$ cat config.mk
export PLATFORM = asap7
export DESIGN_NAME = prbs_sat_acc
export DESIGN_NICKNAME = d
export VERILOG_FILES = /design/src/rtl/prbs_chk_sat_acc.sv
export SDC_FILE = /design/constraint.sdc
export NUM_CORES = 1
export LEC_CHECK = 0
export BUFFER_PORTS_ARGS = -buffer_cell BUFx2_ASAP7_75t_R
export CAP_MARGIN = 20
export CORE_MARGIN = 1
export CORE_UTILIZATION = 62
export CORNER = BC
export CTS_CLUSTER_DIAMETER = 30
export DETAILED_ROUTE_END_ITERATION = 10
export PLACE_DENSITY_LB_ADDON = 0.15
export SYNTH_ARGS = -nofsm -noshare
export SYNTH_HDL_FRONTEND = slang
export SYNTH_SLANG_ARGS = --single-unit
export TNS_END_PERCENT = 30
$ cat constraint.sdc
# times in ps, capacitances in fF
create_clock -name clk -period 350 [get_ports clk]
set_input_delay 17.5 -clock clk [delete_from_list [all_inputs] [get_ports clk]]
set_output_delay 17.5 -clock clk [all_outputs]
set_load 3 [all_outputs]
$ cat src/rtl/prbs_chk_sat_acc.sv
`default_nettype none
// ============================================================================
// Module   : prbs_sat_acc
// Brief    : Saturating accumulator with same-cycle clear-and-add.
// Revision : 1.0 - initial release
// ============================================================================
module prbs_sat_acc #(
    parameter int WIDTH     = 32,
    parameter int INC_WIDTH = 1
) (
    input  logic                 clk,
    input  logic                 rst,
    input  logic                 i_clr,
    input  logic                 i_en,
    input  logic [INC_WIDTH-1:0] i_inc,
    output logic [WIDTH-1:0]     o_acc
);

    localparam int c_SUM_W = ((WIDTH > INC_WIDTH) ? WIDTH : INC_WIDTH) + 1;
    localparam logic [c_SUM_W-1:0] c_MAX = c_SUM_W'({WIDTH{1'b1}});

    logic [WIDTH-1:0]   r_acc;
    logic [WIDTH-1:0]   w_base;
    logic [WIDTH-1:0]   w_acc_nxt;
    logic [c_SUM_W-1:0] w_sum;

    // A clear restarts from zero but still keeps this cycle's increment.
    always_comb begin
        w_base    = i_clr ? '0 : r_acc;
        w_sum     = c_SUM_W'(w_base) + c_SUM_W'(i_inc);
        w_acc_nxt = w_base;
        if (i_en)
            w_acc_nxt = (w_sum > c_MAX) ? {WIDTH{1'b1}} : w_sum[WIDTH-1:0];
    end

    always_ff @(posedge clk) begin
        if (rst)
            r_acc <= '0;
        else
            r_acc <= w_acc_nxt;
    end

    assign o_acc = r_acc;

endmodule
`default_nettype wire

==> results.txt, run 1 <==
TritonCTS Buffers - 5
FF+latch count, synth - 32
WS Path Type - flip-flop to flip-flop
gate count of the mapped netlist - 249
CP startpoint kind - flip-flop
Core Box Area - 47.0 µm²
Post-layout nets - 285
pin count of the biggest net entering global routing - 33
layout overhead on the synthesized area - 11.3%
Arrival @ worst endpoint - 306 ps
final RePlAce weighted congestion - 0.510
M4 wire len - 56 µm
skew final - 4.29 ps
TritonCTS clock tree - done
Crit path required time - 374 ps
vias in the first global route - 2134
Initial DRC Count - 30
post-CTS setup buffer count - 0
hold_buf cts - 0
Synth top area share - 30.5%
Filler Cells Inserted - 271
Slew headroom - 53.7%
detailed placer's ending HPWL - 418 µm
CTS resizes - 0
grt total ovfl - 0
setup TNS - 0 ps
antenna cells - 0
delay-heaviest family, CP - simple AND/OR/NAND/NOR gates
fraction of layout instances using a drive strength above 1 - 35.0%
port bufs - 36
pwr dens - 6780 nW/µm²
setup violators final - 0
Total GRT Usage - 9.16%
Total Die Area - 81.4 µm²
Peak VDD IR - 2020 µV
unrepaired setup endpoints after global routing - no
Synth Net Count - 254
max cap viols - 0
via count - 2277
Power Total - 0.000231 W
clk sinks - 32
class of the worst hold path - input port to flip-flop
Yosys warning count - 1
fin crit period - 281 ps
Cell Rows - 25
worst path cell trace - OR5x1 > OR3x1 > OR4x1 > OR2x2 > BUFx6f > AOI21x1
Tcrit/Tclk final - 80.4%
H-tree levels - 2
FF+latch area - 9.33 µm²
Pleak - 21.6 nW
area leader, netlist - DFFHQNx1
status - complete, no violations
Slew Limit Fails - 0
syn avg cell area - 0.123 µm²
most common cell in the netlist - INVx1
Top Ports - 37
DRT M2 WL - 225 µm
Die Ht - 9.02 µm
async set-or-reset flop fraction in the synthesized netlist - 0%
later-pin clock latency in the skew report - 38 ps
vias per cell - 6.90
1st-pass router iterations - 4
CTS Buffer Depth - 2
M3 Wirelength - 277 µm
wire length per cell - 1.75 µm
Mapped Area - 30.6 µm²
Top Layer Used - M5
Worst-Margin Slew - 148 ps
die span in x - 9.02 µm
crit path capture type - flip-flop
drt total wl - 576 µm
first-pass GRT wire length - 939 µm
CTS root buf - BUFx2
synth cell count leaders - 37 x INVx1, 32 x DFFHQNx1, 29 x AOI21x1, 26 x OR2x2, 26 x OR4x1
Unique masters post-synth - 23
sequential area share after synthesis - 30.5%
initial core utilization - 65.1%
DRT antenna net count - 0
Worst path slowest cell - DFFHQNx1
multi-input logic area - 18.1 µm²
Fmax achieved - 3550 MHz
Synth Flop Type - DFFHQNx1
CP Buf/Inv Count - 1
Worst path max stage delay - 52 ps
Reg clk slew, reported paths - 23 ps
Hold Violations, Final - 0
max FFs per register - 32
ranking of synthesized cells by area - DFFHQNx1 31%, XNOR2x2 12%, AOI21x1 11%
worst-path fanout max - 16
# DRC - 0
## power breakdown
group,total [W],internal [W],switching [W]
registers,0.000138,0.000137,0.000000423
logic,0.0000124,0.00000276,0.00000959
clock network,0.0000808,0.0000330,0.0000478
total,0.000231,0.000173,0.0000578
## path summary, 6_finish.rpt
check             slack, ps  depth (start not counted)            startpoint              endpoint
setup reg to reg         69                          6   o_acc[8]$_SDFF_PP0_  o_acc[16]$_SDFF_PP0_
hold / removal           17                          3                 i_clr   o_acc[1]$_SDFF_PP0_
hold reg to reg          53                          2  o_acc[31]$_SDFF_PP0_  o_acc[31]$_SDFF_PP0_
setup / recovery         69                          6   o_acc[8]$_SDFF_PP0_  o_acc[16]$_SDFF_PP0_
## kinds of logic after synthesis
| group | synth area share (%) |
|---|---|
| AO/OA/AOI/OAI | 15.0 |
| XOR/XNOR | 11.5 |
| buffers and inverters | 10.3 |
| flip-flops | 30.5 |
| AND/OR/NAND/NOR | 32.7 |
## area by class of cell
cell class,instances,area share (%)
Multi-Input combinational cell,165,53.1
Tap cell,50,4.28
Timing Repair Buffer,39,8.65
Clock buffer,7,1.76
Inverter,37,4.75
Sequential cell,32,27.4
## tightest hold or removal path, stage by stage
cell	delay [ps]
BUFx2	25
OR3x1	17
AOI21x1	6
## per-stage QoR
step           cell area [µm²]  util, %  instances  hold WS, ps  setup slack, ps
2_1_floorplan             30.6        -        249         40.0              103
3_3_place_gp              33.4     71.1        323         50.1             78.1
3_5_place_dp              33.4     71.1        323         51.5             74.2
4_1_cts                   34.0     72.4        330         16.9             72.0
5_1_grt                   34.0     72.4        330         17.6             61.4
6_report                  34.0     72.4        330         16.7             68.6
## routing by layer
metal  track usage, %  vias to the layer above
M3               18.3                      120
M5               2.78                        0
M7                  0                        -
M6                  0                        0
M1                  -                      913
M2               20.2                     1219
M4               3.13                       25
## cell usage in the layout (no fill, tap or decap)
master / netlist / layout
OR4x1: 26 / 26
AOI21x1: 29 / 29
NOR3x1: 2 / 2
INVx1: 37 / 37
DFFHQNx1: 32 / 32
OAI21x1: 3 / 3
NAND2x1: 3 / 3
OA21x2: 3 / 3
AO22x1: 1 / 1
AND3x1: 2 / 2
XNOR2x2: 22 / 22
BUFx4f: 1 / 2
OR5x1: 13 / 13
OAI22x1: 1 / 1
OR3x1: 20 / 20
OR2x2: 26 / 26
BUFx2: 10 / 41
NAND3x1: 1 / 1
NOR2x1: 9 / 9
BUFx3: 2 / 2
AND2x2: 1 / 1
BUFx6f: 0 / 1
AO21x1: 3 / 3
Power figures use the tool's default switching activity.
==> inputs of run 2 (changes only) <==
--- a/config.mk
+++ b/config.mk
@@ -8,7 +8,7 @@
 export BUFFER_PORTS_ARGS = -buffer_cell BUFx2_ASAP7_75t_R
 export CAP_MARGIN = 20
 export CORE_MARGIN = 1
-export CORE_UTILIZATION = 62
+export CORE_UTILIZATION = 52
 export CORNER = BC
 export CTS_CLUSTER_DIAMETER = 30
 export DETAILED_ROUTE_END_ITERATION = 10
==> constraint.sdc (replaced) <==
# times in ps, capacitances in fF
create_clock -name clk -period 250 [get_ports clk]
set_input_delay 12.5 -clock clk [delete_from_list [all_inputs] [get_ports clk]]
set_output_delay 12.5 -clock clk [all_outputs]
set_load 3 [all_outputs]
==> results.txt, run 2 (synthesis gave the netlist of run 1 again) <==
# DRC - 0 (unchanged)
CTS Buffer Depth - 2 (unchanged)
CTS resizes - 0 (unchanged)
antenna cells - 0 (unchanged)
WS Path Type - flip-flop to flip-flop (unchanged)
Cell Rows - 28 (was 25)
detailed placer's ending HPWL - 452 µm (was 418 µm)
R2R cell count - 6 (unchanged)
Fmax achieved - 4350 MHz (was 3550 MHz)
setup slack, reg-to-reg - 20 ps (was 69 ps)
worst-path fanout max - 21 (was 16)
Arrival @ worst endpoint - 256 ps (was 306 ps)
pwr dens - 9190 nW/µm² (was 6780 nW/µm²)
Tcrit/Tclk final - 92.0% (was 80.4%)
final RePlAce weighted congestion - 0.521 (was 0.510)
M4 wire len - 38 µm (was 56 µm)
TritonCTS Buffers - 5 (unchanged)
Min-Delay Endpoint - o_acc[2]$_SDFF_PP0_ (was o_acc[1]$_SDFF_PP0_)
commonest non-fill, non-tap cells in the layout - 44 x BUFx2, 37 x INVx1, 32 x DFFHQNx1, 29 x AOI21x1 (was 41 x BUFx2, 37 x INVx1, 32 x DFFHQNx1, 29 x AOI21x1)
wire length per cell - 1.71 µm (was 1.75 µm)
Top Ports - 37 (unchanged)
Top Layer Used - M5 (unchanged)
dpl cells - 341 (was 323)
grt total ovfl - 0 (unchanged)
later-pin clock latency in the skew report - 38 ps (about the same)
Total Die Area - 93.5 µm² (was 81.4 µm²)
post-CTS setup buffer count - 0 (unchanged)
Worst-Margin Slew - 71.5 ps (was 148 ps)
initial core utilization - 53.1% (was 65.1%)
vias per cell - 6.66 (was 6.90)
layout overhead on the synthesized area - 15.8% (was 11.3%)
max cap viols - 0 (unchanged)
Core Box Area - 57.6 µm² (was 47.0 µm²)
fin crit period - 230 ps (was 281 ps)
H-tree levels - 2 (unchanged)
die span in x - 9.67 µm (was 9.02 µm)
setup violators final - 0 (unchanged)
1st-pass router iterations - 3 (was 4)
crit path capture type - flip-flop (unchanged)
FF-to-FF End - o_acc[28]$_SDFF_PP0_ (was o_acc[16]$_SDFF_PP0_)
unrepaired setup endpoints after global routing - no (unchanged)
commonest non-fill, non-tap cell in the layout - BUFx2 (unchanged)
pin count of the biggest net entering global routing - 23 (was 33)
Pleak - 23.2 nW (was 21.6 nW)
Hold Crit Depth - 3 (unchanged)
Power Total - 0.000326 W (was 0.000231 W)
fin cells - 350 (was 330)
first-pass GRT wire length - 1.00 mm (was 939 µm)
skew final - 3.60 ps (was 4.29 ps)
max FFs per register - 32 (unchanged)
Initial DRC Count - 40 (was 30)
Crit path required time - 276 ps (was 374 ps)
Peak VDD IR - 2560 µV (was 2020 µV)
Filler Cells Inserted - 333 (was 271)
class of the worst hold path - input port to flip-flop (unchanged)
Slew Limit Fails - 0 (unchanged)
DRT M2 WL - 241 µm (was 225 µm)
clk sinks - 32 (unchanged)
status - complete, no violations (unchanged)
Total GRT Usage - 8.50% (was 9.16%)
CTS root buf - BUFx2 (unchanged)
setup TNS - 0 ps (unchanged)
Reg clk slew, reported paths - 23 ps (about the same)
hold_ws - 5.59 ps (was 16.7 ps)
via count - 2330 (was 2277)
Worst R2R Start - o_acc[7]$_SDFF_PP0_ (was o_acc[8]$_SDFF_PP0_)
Die Ht - 9.67 µm (was 9.02 µm)
M3 Wirelength - 298 µm (was 277 µm)
Hold Violations, Final - 0 (unchanged)
Slew headroom - 77.7% (was 53.7%)
CP startpoint kind - flip-flop (unchanged)
TritonCTS clock tree - done (unchanged)
port bufs - 36 (unchanged)
drt total wl - 599 µm (was 576 µm)
fraction of layout instances using a drive strength above 1 - 38.1% (was 35.0%)
hold path start - rst (was i_clr)
vias in the first global route - 2193 (was 2134)
Post-layout nets - 298 (was 285)
DRT antenna net count - 0 (unchanged)
[run 2: changes by cell type in the layout (fill, tap and decap cells not counted), sizes merged]
cell / delta
BUF: +14
[run 2: where the power goes]
part	internal, W	switching, W
combinational	0.00000594	0.0000140
clock	0.0000466	0.0000667
sequential	0.000192	0.000000555
total	0.000244	0.0000812
[run 2: final cells by class]
| class | count | area (µm²) | share of cell area, % |
|---|---|---|---|
| sequential | 32 | 9.33 | 26.3 |
| tap | 56 | 1.63 | 4.61 |
| timing repair buffer | 52 | 4.13 | 11.6 |
| clock buffer | 8 | 0.627 | 1.77 |
| multi-input combinational | 165 | 18.1 | 51.1 |
| inverter | 37 | 1.62 | 4.57 |
[run 2: critical path, stage by stage (launching register included)]
cell      delay [ps]
DFFHQNx1          51
OR5x1             44
OR3x1             26
OR4x1             34
OR2x2             22
BUFx6f            23
AOI21x1           11
[run 2: worst max-delay path by stage]
| stage | depth (start not counted) | start | to | slack [ps] |
|---|---|---|---|---|
| 4_1_cts | 6 | o_acc[7]$_SDFF_PP0_ | o_acc[22]$_SDFF_PP0_ | 22 |
| 3_5_place_dp | 8 | i_clr | o_acc[29]$_SDFF_PP0_ | 25 |
| 3_3_place_gp | 8 | i_clr | o_acc[20]$_SDFF_PP0_ | 24 |
| 6_report | 6 | o_acc[7]$_SDFF_PP0_ | o_acc[28]$_SDFF_PP0_ | 20 |
| 5_1_grt | 6 | o_acc[7]$_SDFF_PP0_ | o_acc[22]$_SDFF_PP0_ | 16 |
| 2_1_floorplan | 8 | o_acc[8]$_SDFF_PP0_ | o_acc[10]$_SDFF_PP0_ | 3 |
[run 2: timing repair]
item	4_1_cts	5_1_grt
endpoints found under the hold margin	7	0
endpoints found under the setup margin	0	0
hold buffers	1	0
[run 2: per-stage QoR]
| step | utilization (%) | worst slack [ps] | cell area, µm² |
|---|---|---|---|
| final | 61.6 | 20.0 | 35.4 |
| after global routing | 61.6 | 15.8 | 35.4 |
| after CTS | 61.6 | 21.9 | 35.4 |
| after detailed placement | 60.3 | 24.5 | 34.7 |
| after global placement | 60.3 | 24.1 | 34.7 |
| after floorplan | - | 2.82 | 30.6 |
[run 2: routing by layer]
metal | vias to the layer above | global-route usage (%)
M2 | 1264 | 18.9
M7 | - | 0
M5 | 0 | 2.55
M4 | 28 | 2.49
M6 | 0 | 0
M3 | 98 | 17.2
M1 | 940 | -
==> inputs of run 3 (changes only) <==
--- a/config.mk
+++ b/config.mk
@@ -7,8 +7,10 @@
 export LEC_CHECK = 0
 export BUFFER_PORTS_ARGS = -buffer_cell BUFx2_ASAP7_75t_R
 export CAP_MARGIN = 20
+export CELL_PAD_IN_SITES_DETAIL_PLACEMENT = 1
+export CELL_PAD_IN_SITES_GLOBAL_PLACEMENT = 2
 export CORE_MARGIN = 1
-export CORE_UTILIZATION = 52
+export CORE_UTILIZATION = 33
 export CORNER = BC
 export CTS_CLUSTER_DIAMETER = 30
 export DETAILED_ROUTE_END_ITERATION = 10
==> constraint.sdc (replaced) <==
# times in ps, capacitances in fF
create_clock -name clk -period 250 [get_ports clk]
set_input_delay 12.5 -clock clk [delete_from_list [all_inputs] [get_ports clk]]
set_output_delay 12.5 -clock clk [all_outputs]
set_load 10 [all_outputs]
==> results.txt, run 3 (synthesis gave the netlist of run 1 again) <==
status - complete, no violations (unchanged)
Filler Cells Inserted - 588 (was 333)
CTS resizes - 0 (unchanged)
vias per cell - 6.29 (was 6.66)
Die Ht - 11.6 µm (was 9.67 µm)
dpl cell area - 35.3 µm² (was 34.7 µm²)
DRT M2 WL - 318 µm (was 241 µm)
max FFs per register - 32 (unchanged)
Worst path slowest cell - DFFHQNx1 (unchanged)
Core Box Area - 90.3 µm² (was 57.6 µm²)
Pleak - 23.5 nW (was 23.2 nW)
commonest non-fill, non-tap cell in the layout - BUFx2 (unchanged)
crit path capture type - flip-flop (unchanged)
H-tree levels - 2 (unchanged)
detailed placer's ending HPWL - 528 µm (was 452 µm)
setup TNS - 0 ps (unchanged)
die span in x - 11.6 µm (was 9.67 µm)
Initial DRC Count - 38 (was 40)
Post-layout nets - 299 (was 298)
Design Area, Final - 36.0 µm² (was 35.4 µm²)
Slew Limit Fails - 0 (unchanged)
TritonCTS clock tree - done (unchanged)
vias in the first global route - 2257 (was 2193)
Tcrit/Tclk final - 92.7% (was 92.0%)
skew final - 3.08 ps (was 3.60 ps)
first-pass GRT wire length - 1.13 mm (was 1.00 mm)
Top Ports - 37 (unchanged)
# DRC - 0 (unchanged)
drt total wl - 697 µm (was 599 µm)
CTS root buf - BUFx2 (unchanged)
WS Path Type - flip-flop to flip-flop (unchanged)
Crit path required time - 275 ps (was 276 ps)
via count - 2297 (was 2330)
1st-pass router iterations - 2 (was 3)
layout overhead on the synthesized area - 17.6% (was 15.8%)
Total Die Area - 135 µm² (was 93.5 µm²)
Top Layer Used - M5 (unchanged)
Fmax achieved - 4310 MHz (was 4350 MHz)
unrepaired setup endpoints after global routing - no (unchanged)
DRT antenna net count - 0 (unchanged)
max cap viols - 0 (unchanged)
clk sinks - 32 (unchanged)
initial core utilization - 33.9% (was 53.1%)
M3 Wirelength - 322 µm (was 298 µm)
fin crit period - 232 ps (was 230 ps)
grt total ovfl - 0 (unchanged)
Worst path max stage delay - 53 ps (was 51 ps)
later-pin clock latency in the skew report - 38 ps (about the same)
R2R cell count - 6 (unchanged)
Total GRT Usage - 6.53% (was 8.50%)
class of the worst hold path - input port to flip-flop (unchanged)
Worst-Margin Slew - 71.9 ps (was 71.5 ps)
TritonCTS Buffers - 5 (unchanged)
pwr dens - 9110 nW/µm² (was 9190 nW/µm²)
wire length per cell - 1.91 µm (was 1.71 µm)
CP startpoint kind - flip-flop (unchanged)
M4 wire len - 37 µm (was 38 µm)
Cell Rows - 35 (was 28)
fraction of layout instances using a drive strength above 1 - 38.3% (was 38.1%)
Hold Violations, Final - 0 (unchanged)
worst path cell trace - OR5x1 > OR3x1 > OR4x1 > OR2x2 > BUFx3 > AOI21x1 (was OR5x1 > OR3x1 > OR4x1 > OR2x2 > BUFx6f > AOI21x1)
Slew headroom - 77.5% (was 77.7%)
port bufs - 36 (unchanged)
Arrival @ worst endpoint - 257 ps (was 256 ps)
Reg clk slew, reported paths - 22 ps (was 23 ps)
pin count of the biggest net entering global routing - 23 (unchanged)
final RePlAce weighted congestion - 0.531 (was 0.521)
antenna cells - 0 (unchanged)
worst-path fanout max - 10 (was 21)
commonest non-fill, non-tap cells in the layout - 44 x BUFx2, 37 x INVx1, 32 x DFFHQNx1, 29 x AOI21x1 (unchanged)
CTS Buffer Depth - 2 (unchanged)
setup violators final - 0 (unchanged)
Hold Crit Depth - 3 (unchanged)
Peak VDD IR - 2260 µV (was 2560 µV)
==> run 3: changes by cell type in the layout (fill, tap and decap cells not counted) <==
cell    change
BUFx6f      +1
==> run 3: area by class of cell <==
class / instances / area, µm² / share of cell area (%)
multi-input cells: 165 / 18.1 / 50.3
flip-flops and latches: 32 / 9.33 / 25.9
repair buffers: 53 / 4.27 / 11.9
well taps: 70 / 2.04 / 5.67
inverters: 37 / 1.62 / 4.50
clock buffers: 8 / 0.627 / 1.74
==> run 3: stage by stage <==
step           cells  setup slack (ps)  util [%]  hold slack [ps]  power [W]
2_1_floorplan    249              2.82         -             35.0   0.000217
3_3_place_gp     356              21.9      39.1             37.1   0.000222
3_5_place_dp     356              22.5      39.1             37.0   0.000222
4_1_cts          365              19.3      39.8             4.77   0.000331
5_1_grt          365              10.3      39.8             4.54   0.000339
6_report         365              18.2      39.8             6.58   0.000328
==> run 3: power breakdown <==
part	internal (W)	total, W	switching, W
Clock	0.0000466	0.000114	0.0000670
Sequential	0.000192	0.000192	0.000000581
Combinational	0.00000629	0.0000218	0.0000155
==> run 3: worst paths after layout <==
path                                           start                    to  slack [ps]
worst min register to register  o_acc[31]$_SDFF_PP0_  o_acc[31]$_SDFF_PP0_          52
worst max register to register   o_acc[6]$_SDFF_PP0_  o_acc[21]$_SDFF_PP0_          18
worst max-delay path             o_acc[6]$_SDFF_PP0_  o_acc[21]$_SDFF_PP0_          18
worst min-delay path                           i_clr   o_acc[8]$_SDFF_PP0_           7
==> run 3: what timing repair did <==
action,4_1_cts,5_1_grt
endpoints found under the setup margin,0,0
hold endpoints to repair,7,0
hold buffers,1,0
setup buffers,0,0
==> run 3: metal layers <==
metal	vias up	GRT usage, %
M3	81	12.3
M4	25	2.07
M5	0	1.74
M1	942	-
M6	0	0
M2	1249	15.8
M7	-	0
==> run 3: critical path: cells and delay by family, from the launching register on <==
kind	cells	cell delay (ps)
compound gates	1	11
buf+inv	1	24
flops	1	53
simple gates	4	128
